### src/rtl/id_ex_stage.sv
// ID/EX pipeline register with M/W->E operand forwarding and Tnew tracking.
// Optional macro ID_EX_BUBBLE_CNT_EN adds a 32-bit bubble counter output.
module id_ex_stage #(
  parameter int DW = 32,
  parameter int RW = 5,
  parameter int TW = 2
) (
  input  logic          clk,
  input  logic          reset,
  input  logic          stall,
  input  logic [DW-1:0] d_pc,
  input  logic [DW-1:0] d_instr,
  input  logic [DW-1:0] d_rs_data,
  input  logic [DW-1:0] d_rt_data,
  input  logic [DW-1:0] d_imm32,
  input  logic [RW-1:0] d_rs,
  input  logic [RW-1:0] d_rt,
  input  logic [RW-1:0] d_dst,
  input  logic          d_alusrc,
  input  logic          d_cin,
  input  logic          d_aluop,
  input  logic          d_lui,
  input  logic          d_add,
  input  logic          d_regwrite,
  input  logic          d_memwrite,
  input  logic          d_memtoreg,
  input  logic [TW-1:0] d_tnew,
  input  logic [RW-1:0] m_dst,
  input  logic          m_regwrite,
  input  logic          m_ready,
  input  logic [DW-1:0] m_data,
  input  logic [RW-1:0] w_dst,
  input  logic          w_regwrite,
  input  logic [DW-1:0] w_data,
  output logic [DW-1:0] e_w1,
  output logic [DW-1:0] e_w2,
  output logic          e_cin,
  output logic          e_aluop,
  output logic          e_lui,
  output logic          e_add,
  output logic [DW-1:0] e_store_data,
  output logic [DW-1:0] e_pc,
  output logic [DW-1:0] e_instr,
  output logic [RW-1:0] e_rs,
  output logic [RW-1:0] e_rt,
  output logic [RW-1:0] e_dst,
  output logic          e_regwrite,
  output logic          e_memwrite,
  output logic          e_memtoreg,
  output logic [TW-1:0] e_tnew,
  output logic [TW-1:0] e_tnew_next
`ifdef ID_EX_BUBBLE_CNT_EN
  ,
  output logic [31:0]   bubble_cnt
`endif
);

  typedef struct packed {
    logic [DW-1:0] pc;
    logic [DW-1:0] instr;
    logic [DW-1:0] rs_data;
    logic [DW-1:0] rt_data;
    logic [DW-1:0] imm32;
    logic [RW-1:0] rs;
    logic [RW-1:0] rt;
    logic [RW-1:0] dst;
    logic          alusrc;
    logic          cin;
    logic          aluop;
    logic          lui;
    logic          add;
    logic          regwrite;
    logic          memwrite;
    logic          memtoreg;
    logic [TW-1:0] tnew;
  } id_ex_t;

  id_ex_t d, q;
  logic [DW-1:0] fwd_rs, fwd_rt;

  always_comb begin
    d          = '0;
    d.pc       = d_pc;
    d.instr    = d_instr;
    d.rs_data  = d_rs_data;
    d.rt_data  = d_rt_data;
    d.imm32    = d_imm32;
    d.rs       = d_rs;
    d.rt       = d_rt;
    d.dst      = d_dst;
    d.alusrc   = d_alusrc;
    d.cin      = d_cin;
    d.aluop    = d_aluop;
    d.lui      = d_lui;
    d.add      = d_add;
    d.regwrite = d_regwrite;
    d.memwrite = d_memwrite;
    d.memtoreg = d_memtoreg;
    d.tnew     = d_tnew;
  end

  // a bubble keeps only the PC so exceptions can still name the slot
  always_ff @(posedge clk) begin
    if (reset) begin
      q <= '0;
    end else if (stall) begin
      q    <= '0;
      q.pc <= d_pc;
    end else begin
      q <= d;
    end
  end

`ifdef ID_EX_BUBBLE_CNT_EN
  always_ff @(posedge clk) begin
    if (reset)
      bubble_cnt <= '0;
    else if (stall)
      bubble_cnt <= bubble_cnt + 32'd1;
  end
`endif

  // M beats W; r0 is never bypassed
  always_comb begin
    fwd_rs = q.rs_data;
    if (q.rs != '0) begin
      if (m_regwrite && m_ready && m_dst == q.rs)
        fwd_rs = m_data;
      else if (w_regwrite && w_dst == q.rs)
        fwd_rs = w_data;
    end
  end

  always_comb begin
    fwd_rt = q.rt_data;
    if (q.rt != '0) begin
      if (m_regwrite && m_ready && m_dst == q.rt)
        fwd_rt = m_data;
      else if (w_regwrite && w_dst == q.rt)
        fwd_rt = w_data;
    end
  end

  assign e_w1         = fwd_rs;
  assign e_w2         = q.alusrc ? q.imm32 : fwd_rt;
  assign e_store_data = fwd_rt;
  assign e_cin        = q.cin;
  assign e_aluop      = q.aluop;
  assign e_lui        = q.lui;
  assign e_add        = q.add;
  assign e_pc         = q.pc;
  assign e_instr      = q.instr;
  assign e_rs         = q.rs;
  assign e_rt         = q.rt;
  assign e_dst        = q.dst;
  assign e_regwrite   = q.regwrite;
  assign e_memwrite   = q.memwrite;
  assign e_memtoreg   = q.memtoreg;
  assign e_tnew       = q.tnew;
  assign e_tnew_next  = (q.tnew == '0) ? '0 : q.tnew - TW'(1);

endmodule

### config.mk
export PLATFORM = ihp-sg13g2
export DESIGN_NAME = id_ex_stage
export DESIGN_NICKNAME = d
export VERILOG_FILES = /design/src/rtl/id_ex_stage.sv
export SDC_FILE = /design/constraint.sdc
export NUM_CORES = 1
export LEC_CHECK = 0
export BUFFER_PORTS_ARGS = -buffer_cell sg13g2_buf_2
export CORE_AREA = 30 30 237 199
export DETAILED_ROUTE_END_ITERATION = 6
export DIE_AREA = 0 0 267 229
export GPL_ROUTABILITY_DRIVEN = 0
export PLACE_DENSITY_LB_ADDON = 0.1
export SLEW_MARGIN = 20
export SYNTH_ARGS = -nofsm -noshare
export SYNTH_HDL_FRONTEND = slang
export SYNTH_SLANG_ARGS = --single-unit
export TNS_END_PERCENT = 30
### constraint.sdc
create_clock -name clk -period 1.4 [get_ports clk]
set_input_delay 0.14 -clock clk [delete_from_list [all_inputs] [get_ports clk]]
set_output_delay 0.14 -clock clk [all_outputs]
set_load 0.03 [all_outputs]
### Yosys cells after proc, flatten, opt, wreduce, memory -nomap -nowiden

Index checks and enable logic that the tools add are counted.

* flip-flop bits (word level): 185
* input bits: 265
* output and inout port bits: 186
* logic and storage cells: 39

* add/sub/neg operators: 1
* equality and inequality tests: 4
* multiplexer cells: 8
* reduce and logical (&&, ||, !) cells: 9

Operators with widths (count)
* two-way mux 32 bit: 7
* == test 5 bit: 4
* nonzero test 5 bit: 2
* logical AND 1 bit: 5
* zero test 2 bit: 1
* two-way mux 2 bit: 1
* OR reduction 2 bit: 1
* subtractor 2 x 1 -> 2 bit (second input constant): 1

### Longest topological paths before layout

Gate-level depths: netlist (run 1).

* word-level depth: 6
* mapped depth: 7

### Worst setup path after synthesis (run 1)

Ideal clock, no wire load.

* kind: register to output
* start point: register q (netlist bit e_rt[4])
* end point: output e_w2[10]
* arrival time: 1.277 ns
* required time: 1.260 ns
* path slack: -0.017 ns
* stages on the path, launching flop included: 7
* buffers on the path: 1
* path through: dfrbpq_1 > xor2_1 > nor4_2 > buf_8 > nand3_1 > mux2_1 > o21ai_1

* word-level cells in the longest chain between the ends: 6
* elaborated cells between the ends (all ways): 9
* classes of those cells: eq/ne: 2; mux: 4; reduce/logical: 3

Ends and longest elaborated chain
* from (decl): RTL line 78 `id_ex_t d, q;`
* == test 5 bit: RTL line 139 `else if (w_regwrite && w_dst == q.rt)`
* logical AND 1 bit: RTL line 139
* two-way mux 32 bit: RTL line 139
* two-way mux 32 bit: RTL line 137 `if (m_regwrite && m_ready && m_dst == q.rt)`
* two-way mux 32 bit *: RTL line 136 `if (q.rt != '0) begin`
* two-way mux 32 bit *: RTL line 145 `assign e_w2 = q.alusrc ? q.imm32 : fwd_rt;`
* to (decl): RTL line 36 `output logic [DW-1:0] e_w2,`

Mark *: on every way between the ends. The rest lies on a longest branch, timed or not.

### Worst setup path in the final report (run 1)

* start point: register q (netlist bit e_rt[3])
* end point: output e_store_data[7]

* word-level cells in the longest chain between the ends: 5
* elaborated cells between the ends (all ways): 8
* classes of those cells: eq/ne: 2; mux: 3; reduce/logical: 3

Ends and longest elaborated chain
* == test 5 bit: RTL line 139
* logical AND 1 bit: RTL line 139
* two-way mux 32 bit: RTL line 139
* two-way mux 32 bit: RTL line 137
* two-way mux 32 bit *: RTL line 136
* to (decl): RTL line 41 `output logic [DW-1:0] e_store_data,`

Marks and branches as above.

==> results by group, run 1 <==
Detailed routing
  – Metal4 WL: 2238 um
  – Metal3 Wirelength: 23640 um
  – DRC: 0
  – Final WL: 57910 um
  – Pre-antenna DRT Iters: 5
  – Top Layer Used: Metal5
  – Routed vias/inst: 5.184
  – Wl on Metal2: 31990 um
  – Antenna-violating nets left: 0
  – Vias: 9108
  – Number of DRC markers in iteration 0: 528
  – WL per Instance: 32.96 um

Timing
  – Min Tclk post-route: 1.919 ns
  – Least-Margin Pin Slew: 0.2477 ns
  – Fin Setup TNS: -39.15 ns
  – Final Hold Viols: 0
  – WHS: 0.1350 ns
  – Max-fanout violation count: 1
  – Final worst slack: -0.5191 ns
  – Max-slew violations: 0
  – Slew margin rel.: 0.9012
  – Fmax: 521.1 MHz
  – RSZ-0062 raised after global routing: yes
  – Period Utilization, post-route: 1.371
  – Setup-failing EPs final: 96

Setup path
  – Startpoint Class: flip-flop
  – Crit path max fanout: 8
  – Worst Setup End Kind: output port
  – Crit Path Category: reg -> out
  – Worst EP required: 1.26 ns
  – Worst Path Arrival: 1.78 ns

CTS
  – CTS tree: done
  – CTS root buffer: buf_8
  – Clock-pin slew of the registers on the worst-case setup and hold paths: 0.03 ns
  – H-tree depth: 5
  – CTS max path bufs: 3
  – Total clock sinks: 185
  – CTS buffer count: 49

Power and ir drop
  – Lkg Pwr: 737.1 nW
  – Overall Power: 14.31 mW
  – PwrDens: 522.8 mW/mm2
  – Peak supply drop: 7.814 mV

Synth
  – Register area share after synthesis: 0.5593
  – Post-Syn Instances: 882
  – Synthesized area: 0.01620 mm2
  – Yosys reg bits: 185
  – Synth Warn #: 1
  – Yosys cell types: 26
  – Syn Area/Cell: 18.37 um2

Run
  – # Max-Cap Violations: 0

Die
  – Core Box Area: 0.03433 mm2
  – Starting Density: 0.4720
  – IO Pins: 451
  – DIE AREA: 0.06114 mm2
  – Num rows: 44
  – Vert. Die Dim: 229 um
  – Tap Cells: 0
  – Die X: 267 um

Cells and area
  – Ant diodes: 0
  – Layout Nets: 2017
  – Synth-to-Final Area Change: 68.94%
  – Ratio of cells with drive above 1 in the final layout: 0.3312

GRT
  – Number of global-route vias before repair: 9390
  – Antenna violations before repair: 0
  – GR Util All Layers: 0.1201
  – Congestion Overflow GR: 0
  – First-pass GRT wire length: 79740 um
  – Largest net degree at the start of global routing: 17

Outcome
  – Status: finished, violations left
  – Violated checks: max-fanout violations, negative setup slack

Place
  – PortBufs: 450
  – Post-DP HPWL: 42430 um

Worst hold path
  – Hold Path Class: in -> reg
-- timing repair --
action                                  CTS  global route
hold endpoints to repair                185             0
setup buffers                             8            10
endpoints found under the setup margin   96            96
pin swaps                                61            14
gates resized for setup                  83            21
hold buffers                            188             0
-- path summary, 6_finish.rpt --
path | from | end | cells after the start
max | e_rt[3] | e_store_data[7] | 10
min | reset | e_pc[3] | 3
-- logic make-up (layout without fill, tap and decap cells) --
family                 count (synthesis)  in the layout  share of synthesized area
multiplexers                          96             96                     0.1075
XOR/XNOR                              17             17                    0.01523
AO/OA/AOI/OAI                        103            103                    0.06229
flip-flops                           185            185                     0.5593
buffers and inverters                176            867                    0.08790
other                                  1            185                  0.0004479
AND/OR/NAND/NOR                      304            304                     0.1673
-- per-stage QoR --
| step | setup slack [ns] | area (um2) | cells | utilization |
|---|---|---|---|---|
| finish | -0.5191 | 27380 | 1757 | 0.7975 |
| global route | -0.6097 | 27380 | 1757 | 0.7975 |
| CTS | -0.4740 | 27140 | 1747 | 0.7906 |
| detailed placement | -0.1842 | 21770 | 1496 | 0.6341 |
| global placement | -0.1687 | 21760 | 1495 | 0.6339 |
| floorplan | -0.001200 | 17540 | 1066 | - |
-- report_power, final --
| group | internal [mW] | total (mW) | switching (mW) |
|---|---|---|---|
| registers | 7.39 | 7.44 | 0.0509 |
| logic | 0.925 | 1.78 | 0.852 |
| clock network | 3.41 | 5.09 | 1.68 |
| total | 11.7 | 14.3 | 2.59 |
-- synthesized netlist by cell type --
| cell type | count | area share |
|---|---|---|
| nand2_1 | 37 | 0.017 |
| nand2b_1 | 1 | 0.00056 |
| xnor2_1 | 1 | 0.00090 |
| and2_1 | 155 | 0.087 |
| nor4_1 | 4 | 0.0027 |
| mux2_1 | 96 | 0.11 |
| nor4_2 | 1 | 0.0013 |
| tiehi | 1 | 0.00045 |
| nor2_1 | 2 | 0.00090 |
| a22oi_1 | 33 | 0.022 |
| nor2b_1 | 65 | 0.036 |
| xor2_1 | 16 | 0.014 |
| o21ai_1 | 65 | 0.036 |
| inv_1 | 35 | 0.012 |
| nand3_1 | 32 | 0.018 |
| nor3_1 | 2 | 0.0011 |
| buf_1 | 118 | 0.053 |
| a21oi_1 | 2 | 0.0011 |
| a21oi_2 | 1 | 0.00090 |
| nand4_1 | 2 | 0.0013 |
| or2_1 | 3 | 0.0017 |
| buf_2 | 7 | 0.0039 |
| a221oi_1 | 2 | 0.0018 |
| buf_4 | 7 | 0.0063 |
| dfrbpq_1 | 185 | 0.56 |
| buf_8 | 9 | 0.013 |
-- routing by layer --
metal	track usage	up-vias
Metal2	0.3172	4258
Metal1	-	4521
Metal5	0	-
Metal3	0.1776	321
Metal4	0.002430	8
-- layout by cell type, fill, tap and decap left out, drive strengths merged --
cell type    instances
a21oi                3
a221oi               2
a22oi               33
and2               155
buf                637
dfrbpq             185
dlygate4sd3        188
inv                 42
mux2                96
nand2               37
nand2b               1
nand3               32
nand4                2
nor2                 2
nor2b               65
nor3                 2
nor4                 5
o21ai               65
or2                  3
tiehi              185
xnor2                1
xor2                16
-- state kept, by name, summed over array words and instances, names as in the netlist --
register	flops
q	97
e_instr	32
e_pc	32
e_dst	5
e_rs	5
e_rt	5
e_tnew	2
e_add	1
e_aluop	1
e_cin	1
e_lui	1
e_memtoreg	1
e_memwrite	1
e_regwrite	1
-- critical path: stages (launching register included) --
cell	delay, ns
dfrbpq_2	0.18
buf_1	0.07
xor2_1	0.10
nor4_2	0.18
buf_2	0.14
buf_8	0.09
buf_8	0.07
nand3_1	0.10
mux2_1	0.17
o21ai_1	0.14
buf_2	0.16
-- cell type report --
class | instances | area [um2]
multi-input cells | 520 | 5770
flip-flops and latches | 185 | 9074
clock inverters | 7 | 38.10
tie cells | 185 | 1343
repair buffers | 776 | 9457
inverters | 35 | 190.5
fillers | 1236 | 6953
clock buffers | 49 | 1504
(Power assumes the default switching activity.)
==> run 2: changes to the inputs <==
PLACE_DENSITY = 0.81   (was default)
PLACE_DENSITY_LB_ADDON = default   (was 0.1)
==> run 2 against run 1 <==
  * The run still ends with max-fanout violations, negative setup slack unresolved
  * Routed wire length grew 16%
  * Clock power grew 3%
  * Non-clock buffer count shrank 3
  * Combinational power grew 4%
  * Global-route usage grew 1.8 points
  * Critical path depth shrank 1
==> results by group, run 2 (same netlist as run 1, synthesis figures left out) <==
Place
  – Post-DP Area: 0.02171 mm2
  – Post-DP HPWL: 43540 um
  – Setup slack at placement: -0.1934 ns
  – Cell count after placement: 1497
  – PortBufs: 450

CTS
  – Clock-pin slew of the registers on the worst-case setup and hold paths: 0.03 ns
  – CTS root buffer: buf_8
  – CTS buffer count: 49
  – CTS tree: done
  – CTS max path bufs: 3
  – H-tree depth: 5
  – Total clock sinks: 185

Detailed routing
  – Antenna-violating nets left: 0
  – Vias: 10061
  – Final WL: 67370 um
  – WL per Instance: 38.39 um
  – Number of DRC markers in iteration 0: 909
  – Pre-antenna DRT Iters: 5
  – Routed vias/inst: 5.733
  – DRC: 0

GRT
  – Number of global-route vias before repair: 9959
  – GR peak layer: Metal2
  – Metal2 usage: 0.3502
  – Metal4 Usage GRT: 0.006789
  – GR Util All Layers: 0.1382
  – Routing usage on Metal3: 0.2130
  – Congestion Overflow GR: 0
  – First-pass GRT wire length: 91270 um
  – Largest net degree at the start of global routing: 17
  – Antenna violations before repair: 0

Cells and area
  – Largest Register: q
  – Ratio of cells with drive above 1 in the final layout: 0.3362
  – Ant diodes: 0
  – Layout Nets: 2014
  – Synth-to-Final Area Change: 67.34%
  – Commonest non-fill, non-tap cell in the layout: buf_2
  – Max reg flops: 97
  – Post-route cell area: 0.02712 mm2
  – Post-route insts no fill: 1755
  – Most frequent cells in the layout: buf_2 (432), tiehi (185), dlygate4sd3_1 (185)

Setup path
  – Slowest-stage cell, CP: nand4_1
  – Crit path max fanout: 7
  – Worst EP required: 1.26 ns
  – Crit Path Category: reg -> out
  – Worst Setup End Kind: output port
  – Worst Path Arrival: 1.84 ns
  – Slowest Stage Delay on Critical Path: 0.19 ns
  – Startpoint Class: flip-flop
  – CP Cell Sequence: buf_2 -> xor2_1 -> nor4_2 -> nand4_1 -> buf_8 -> buf_16 -> mux2_1 -> o21ai_1 -> buf_4

Timing
  – Least-Margin Pin Slew: 0.2203 ns
  – RSZ-0062 raised after global routing: yes
  – Max-slew violations: 0
  – Min Tclk post-route: 1.977 ns
  – Final Hold Viols: 0
  – Max-fanout violation count: 1
  – Fmax: 505.9 MHz
  – Setup-failing EPs final: 96
  – Fin Setup TNS: -45.23 ns
  – Final worst slack: -0.5767 ns
  – Period Utilization, post-route: 1.412
  – Slew margin rel.: 0.9122

Die
  – Num rows: 44
  – DIE AREA: 0.06114 mm2
  – Die X: 267 um
  – Starting Density: 0.4720
  – Tap Cells: 0
  – Core Box Area: 0.03433 mm2
  – Vert. Die Dim: 229 um
  – IO Pins: 451

Power and ir drop
  – PwrDens: 536.1 mW/mm2
  – Overall Power: 14.54 mW
  – Lkg Pwr: 776.0 nW
  – Peak supply drop: 8.005 mV
  – Pint: 11.72 mW
  – Power share of the combinational group: 0.127
  – Clock group share of total power: 0.360
  – Switching part of the total power: 0.1936
  – P_sw: 2.814 mW
  – Flop pwr share: 0.512

Worst hold path
  – Hold Path Class: in -> reg

Run
  – # Max-Cap Violations: 0

Outcome
  – Violated checks: max-fanout violations, negative setup slack
  – Status: finished, violations left
[run 2: cell count changes in the layout (fill, tap and decap cells not counted), moves of 3 or more]
cell           change
buf_1              -4
buf_16             -8
dlygate4sd3_1      -3
buf_4              +9
buf_2              +4
[run 2: cell type report]
| cell class | instances | area, um2 |
|---|---|---|
| Timing Repair Buffer | 773 | 9175 |
| Tie cell | 185 | 1343 |
| Clock buffer | 50 | 1511 |
| Inverter | 35 | 190.5 |
| Clock inverter | 7 | 38.10 |
| Multi-Input combinational cell | 520 | 5782 |
| Sequential cell | 185 | 9076 |
| Fill cell | 1123 | 7212 |
[run 2: timing repair]
action	4_1_cts	5_1_grt
endpoints found under the setup margin	96	96
setup buffers	12	6
gates resized for setup	73	32
hold buffers	185	0
hold endpoints to repair	185	0
pin swaps	44	34
[run 2: power by group through the flow]
stage                     sequential (mW)  clock (mW)  combinational [mW]
after detailed placement             7.49           0                1.31
final                                7.45        5.24                1.85
after CTS                            7.44        5.16                1.70
after global placement               7.49           0                1.28
after floorplan                      7.48           0               0.686
after global routing                 7.46        5.47                1.94
[run 2: metal layers]
metal   wire length, um  part of all wire
Metal5              122            0.0018
Metal4             4681             0.069
Metal3            28830              0.43
Metal2            33740              0.50
[run 2: worst paths after layout]
| check | start | end | slack (ns) | depth (start not counted) |
|---|---|---|---|---|
| hold / removal | reset | e_pc[8] | 0.12 | 3 |
| setup / recovery | e_rt[3] | e_store_data[28] | -0.58 | 9 |
[run 2: metrics by stage]
step	hold slack, ns	utilization
after detailed placement	0.2909	0.6326
final	0.1160	0.7899
after floorplan	0.2265	-
after global routing	0.07057	0.7899
after global placement	0.2896	0.6321
after CTS	0.03015	0.7814
[run 2: worst max-delay path: cells and delay by family (launching register included)]
kind            cells  cell delay [ns]
buf+inv             4             0.49
simple gates        2             0.35
flops               1             0.18
compound gates      1             0.18
mux                 1             0.15
xor+xnor            1             0.11
==> run 3: changes to the inputs <==
clock period = 2.25 ns   (was 1.4 ns; I/O delays follow)
==> run 3 against run 2 <==
  * The flow finishes with violations (max-fanout violations)
  * Combinational power down 44%
  * Final area fell by 5.4%
  * Count of clock-buffer cells in the layout fell by 1
  * Clock power is 38% lower
  * Routed wire length is 5.0% lower
  * Sequential share of layout area is 1.9 points higher
  * Power is 38% lower
  * Global-route usage decreased by 1.1 points
  * Critical endpoint is now e_w2[16]
  * Highest routed layer unchanged
==> results by group, run 3 (same netlist as run 1, synthesis figures left out) <==
GRT
  – Metal2 usage: 0.3098
  – Routing usage on Metal3: 0.2048
  – Congestion Overflow GR: 0
  – Largest net degree at the start of global routing: 17
  – GR peak layer: Metal2
  – First-pass GRT wire length: 84150 um
  – Number of global-route vias before repair: 9461
  – Metal4 Usage GRT: 0.006574
  – GR Util All Layers: 0.1273
  – Antenna violations before repair: 1

Cells and area
  – Storage cell area: 0.009065 mm2
  – Fillcell total: 1312
  – Commonest non-fill, non-tap cell in the layout: buf_2
  – Multi-input gate area in the final layout: 0.005734 mm2
  – Largest Register: q
  – Most frequent cells in the layout: buf_2 (471), tiehi (185), dfrbpq_1 (184)
  – Synth-to-Final Area Change: 58.32%
  – Max reg flops: 97
  – Layout Nets: 1963
  – Ant diodes: 0
  – Ratio of cells with drive above 1 in the final layout: 0.3118

CTS
  – Clock-pin slew of the registers on the worst-case setup and hold paths: 0.03 ns
  – CTS buffer count: 49
  – H-tree depth: 5
  – CTS root buffer: buf_8
  – Total clock sinks: 185
  – CTS max path bufs: 3
  – CTS tree: done

Timing
  – Least-Margin Pin Slew: 0.4440 ns
  – Slew margin rel.: 0.8229
  – Max-fanout violation count: 1
  – Setup-failing EPs final: 0
  – Fin Setup TNS: 0 ns
  – Max-slew violations: 0
  – Min Tclk post-route: 2.135 ns
  – RSZ-0062 raised after global routing: no
  – Final worst slack: 0.1154 ns
  – Period Utilization, post-route: 0.9487
  – Fmax: 468.5 MHz
  – Final Hold Viols: 0

Die
  – Core Box Area: 0.03433 mm2
  – DIE AREA: 0.06114 mm2
  – Starting Density: 0.4720
  – IO Pins: 451
  – Num rows: 44
  – Die X: 267 um
  – Vert. Die Dim: 229 um
  – Tap Cells: 0

Power and ir drop
  – Lkg Pwr: 806.3 nW
  – PwrDens: 348.6 mW/mm2
  – Peak supply drop: 5.312 mV

Worst hold path
  – Hold Path Class: in -> reg

Setup path
  – Worst EP required: 2.03 ns
  – Crit path max fanout: 8
  – Worst Path Arrival: 1.91 ns
  – Crit Path Category: reg -> out
  – Worst Setup End Kind: output port
  – Startpoint Class: flip-flop

Detailed routing
  – Pre-antenna DRT Iters: 4
  – Routed vias/inst: 5.557
  – Antenna-violating nets left: 0
  – Final WL: 64040 um
  – Vias: 9463
  – WL per Instance: 37.60 um
  – Number of DRC markers in iteration 0: 624
  – DRC: 0

Run
  – # Max-Cap Violations: 0

Place
  – PortBufs: 450
  – Post-DP HPWL: 43450 um
  – Setup slack at placement: 0.2836 ns

Outcome
  – Status: finished, violations left
  – Violated checks: max-fanout violations
==> run 3: final timing paths <==
check	startpoint	slack [ns]	cells after the start	end
setup / recovery	e_rt[4]	0.12	8	e_w2[16]
hold / removal	d_lui	0.02	2	e_lui
==> run 3: report_power, final <==
group / total, mW / switching (mW) / internal (mW)
Combinational: 1.04 / 0.541 / 0.497
Clock: 3.27 / 1.15 / 2.12
Sequential: 4.64 / 0.0404 / 4.60
==> run 3: per-stage QoR <==
step / utilization / power, mW / instance area (um2) / std cells / hold slack (ns)
floorplan: - / 5.083 / 17540 / 1066 / 0.3115
global placement: 0.6156 / 5.419 / 21130 / 1468 / 0.3751
detailed placement: 0.6156 / 5.438 / 21130 / 1468 / 0.3758
CTS: 0.7401 / 8.790 / 25410 / 1690 / 0.0001998
global route: 0.7474 / 9.142 / 25660 / 1703 / 0.008297
finish: 0.7474 / 8.943 / 25660 / 1703 / 0.01644
==> run 3: layout make-up <==
class | count | area share
Inverter | 35 | 0.007426
Tie cell | 185 | 0.05233
Clock inverter | 7 | 0.001485
Clock buffer | 49 | 0.05863
Multi-Input combinational cell | 520 | 0.2235
Sequential cell | 185 | 0.3533
Timing Repair Buffer | 722 | 0.3033
==> run 3: critical path, stage by stage (launching register included) <==
cell	delay (ns)
dfrbpq_2	0.22
xor2_1	0.12
nor4_2	0.19
nand4_1	0.14
buf_2	0.16
buf_2	0.18
mux2_1	0.20
o21ai_1	0.17
buf_2	0.17
==> run 3: timing repair <==
item,4_1_cts,5_1_grt
setup buffers,0,1
resized for setup,6,11
hold endpoints to repair,165,12
hold buffers,166,12
cloned,0,0
setup endpoints to repair,27,91
==> run 3: per-layer routing <==
layer   share of wire  wire [um]  up-vias
Metal1              -          -     4421
Metal4          0.049       3168       24
Metal3           0.44      28380      475
Metal5         0.0042        271        -
Metal2           0.50      32220     4543
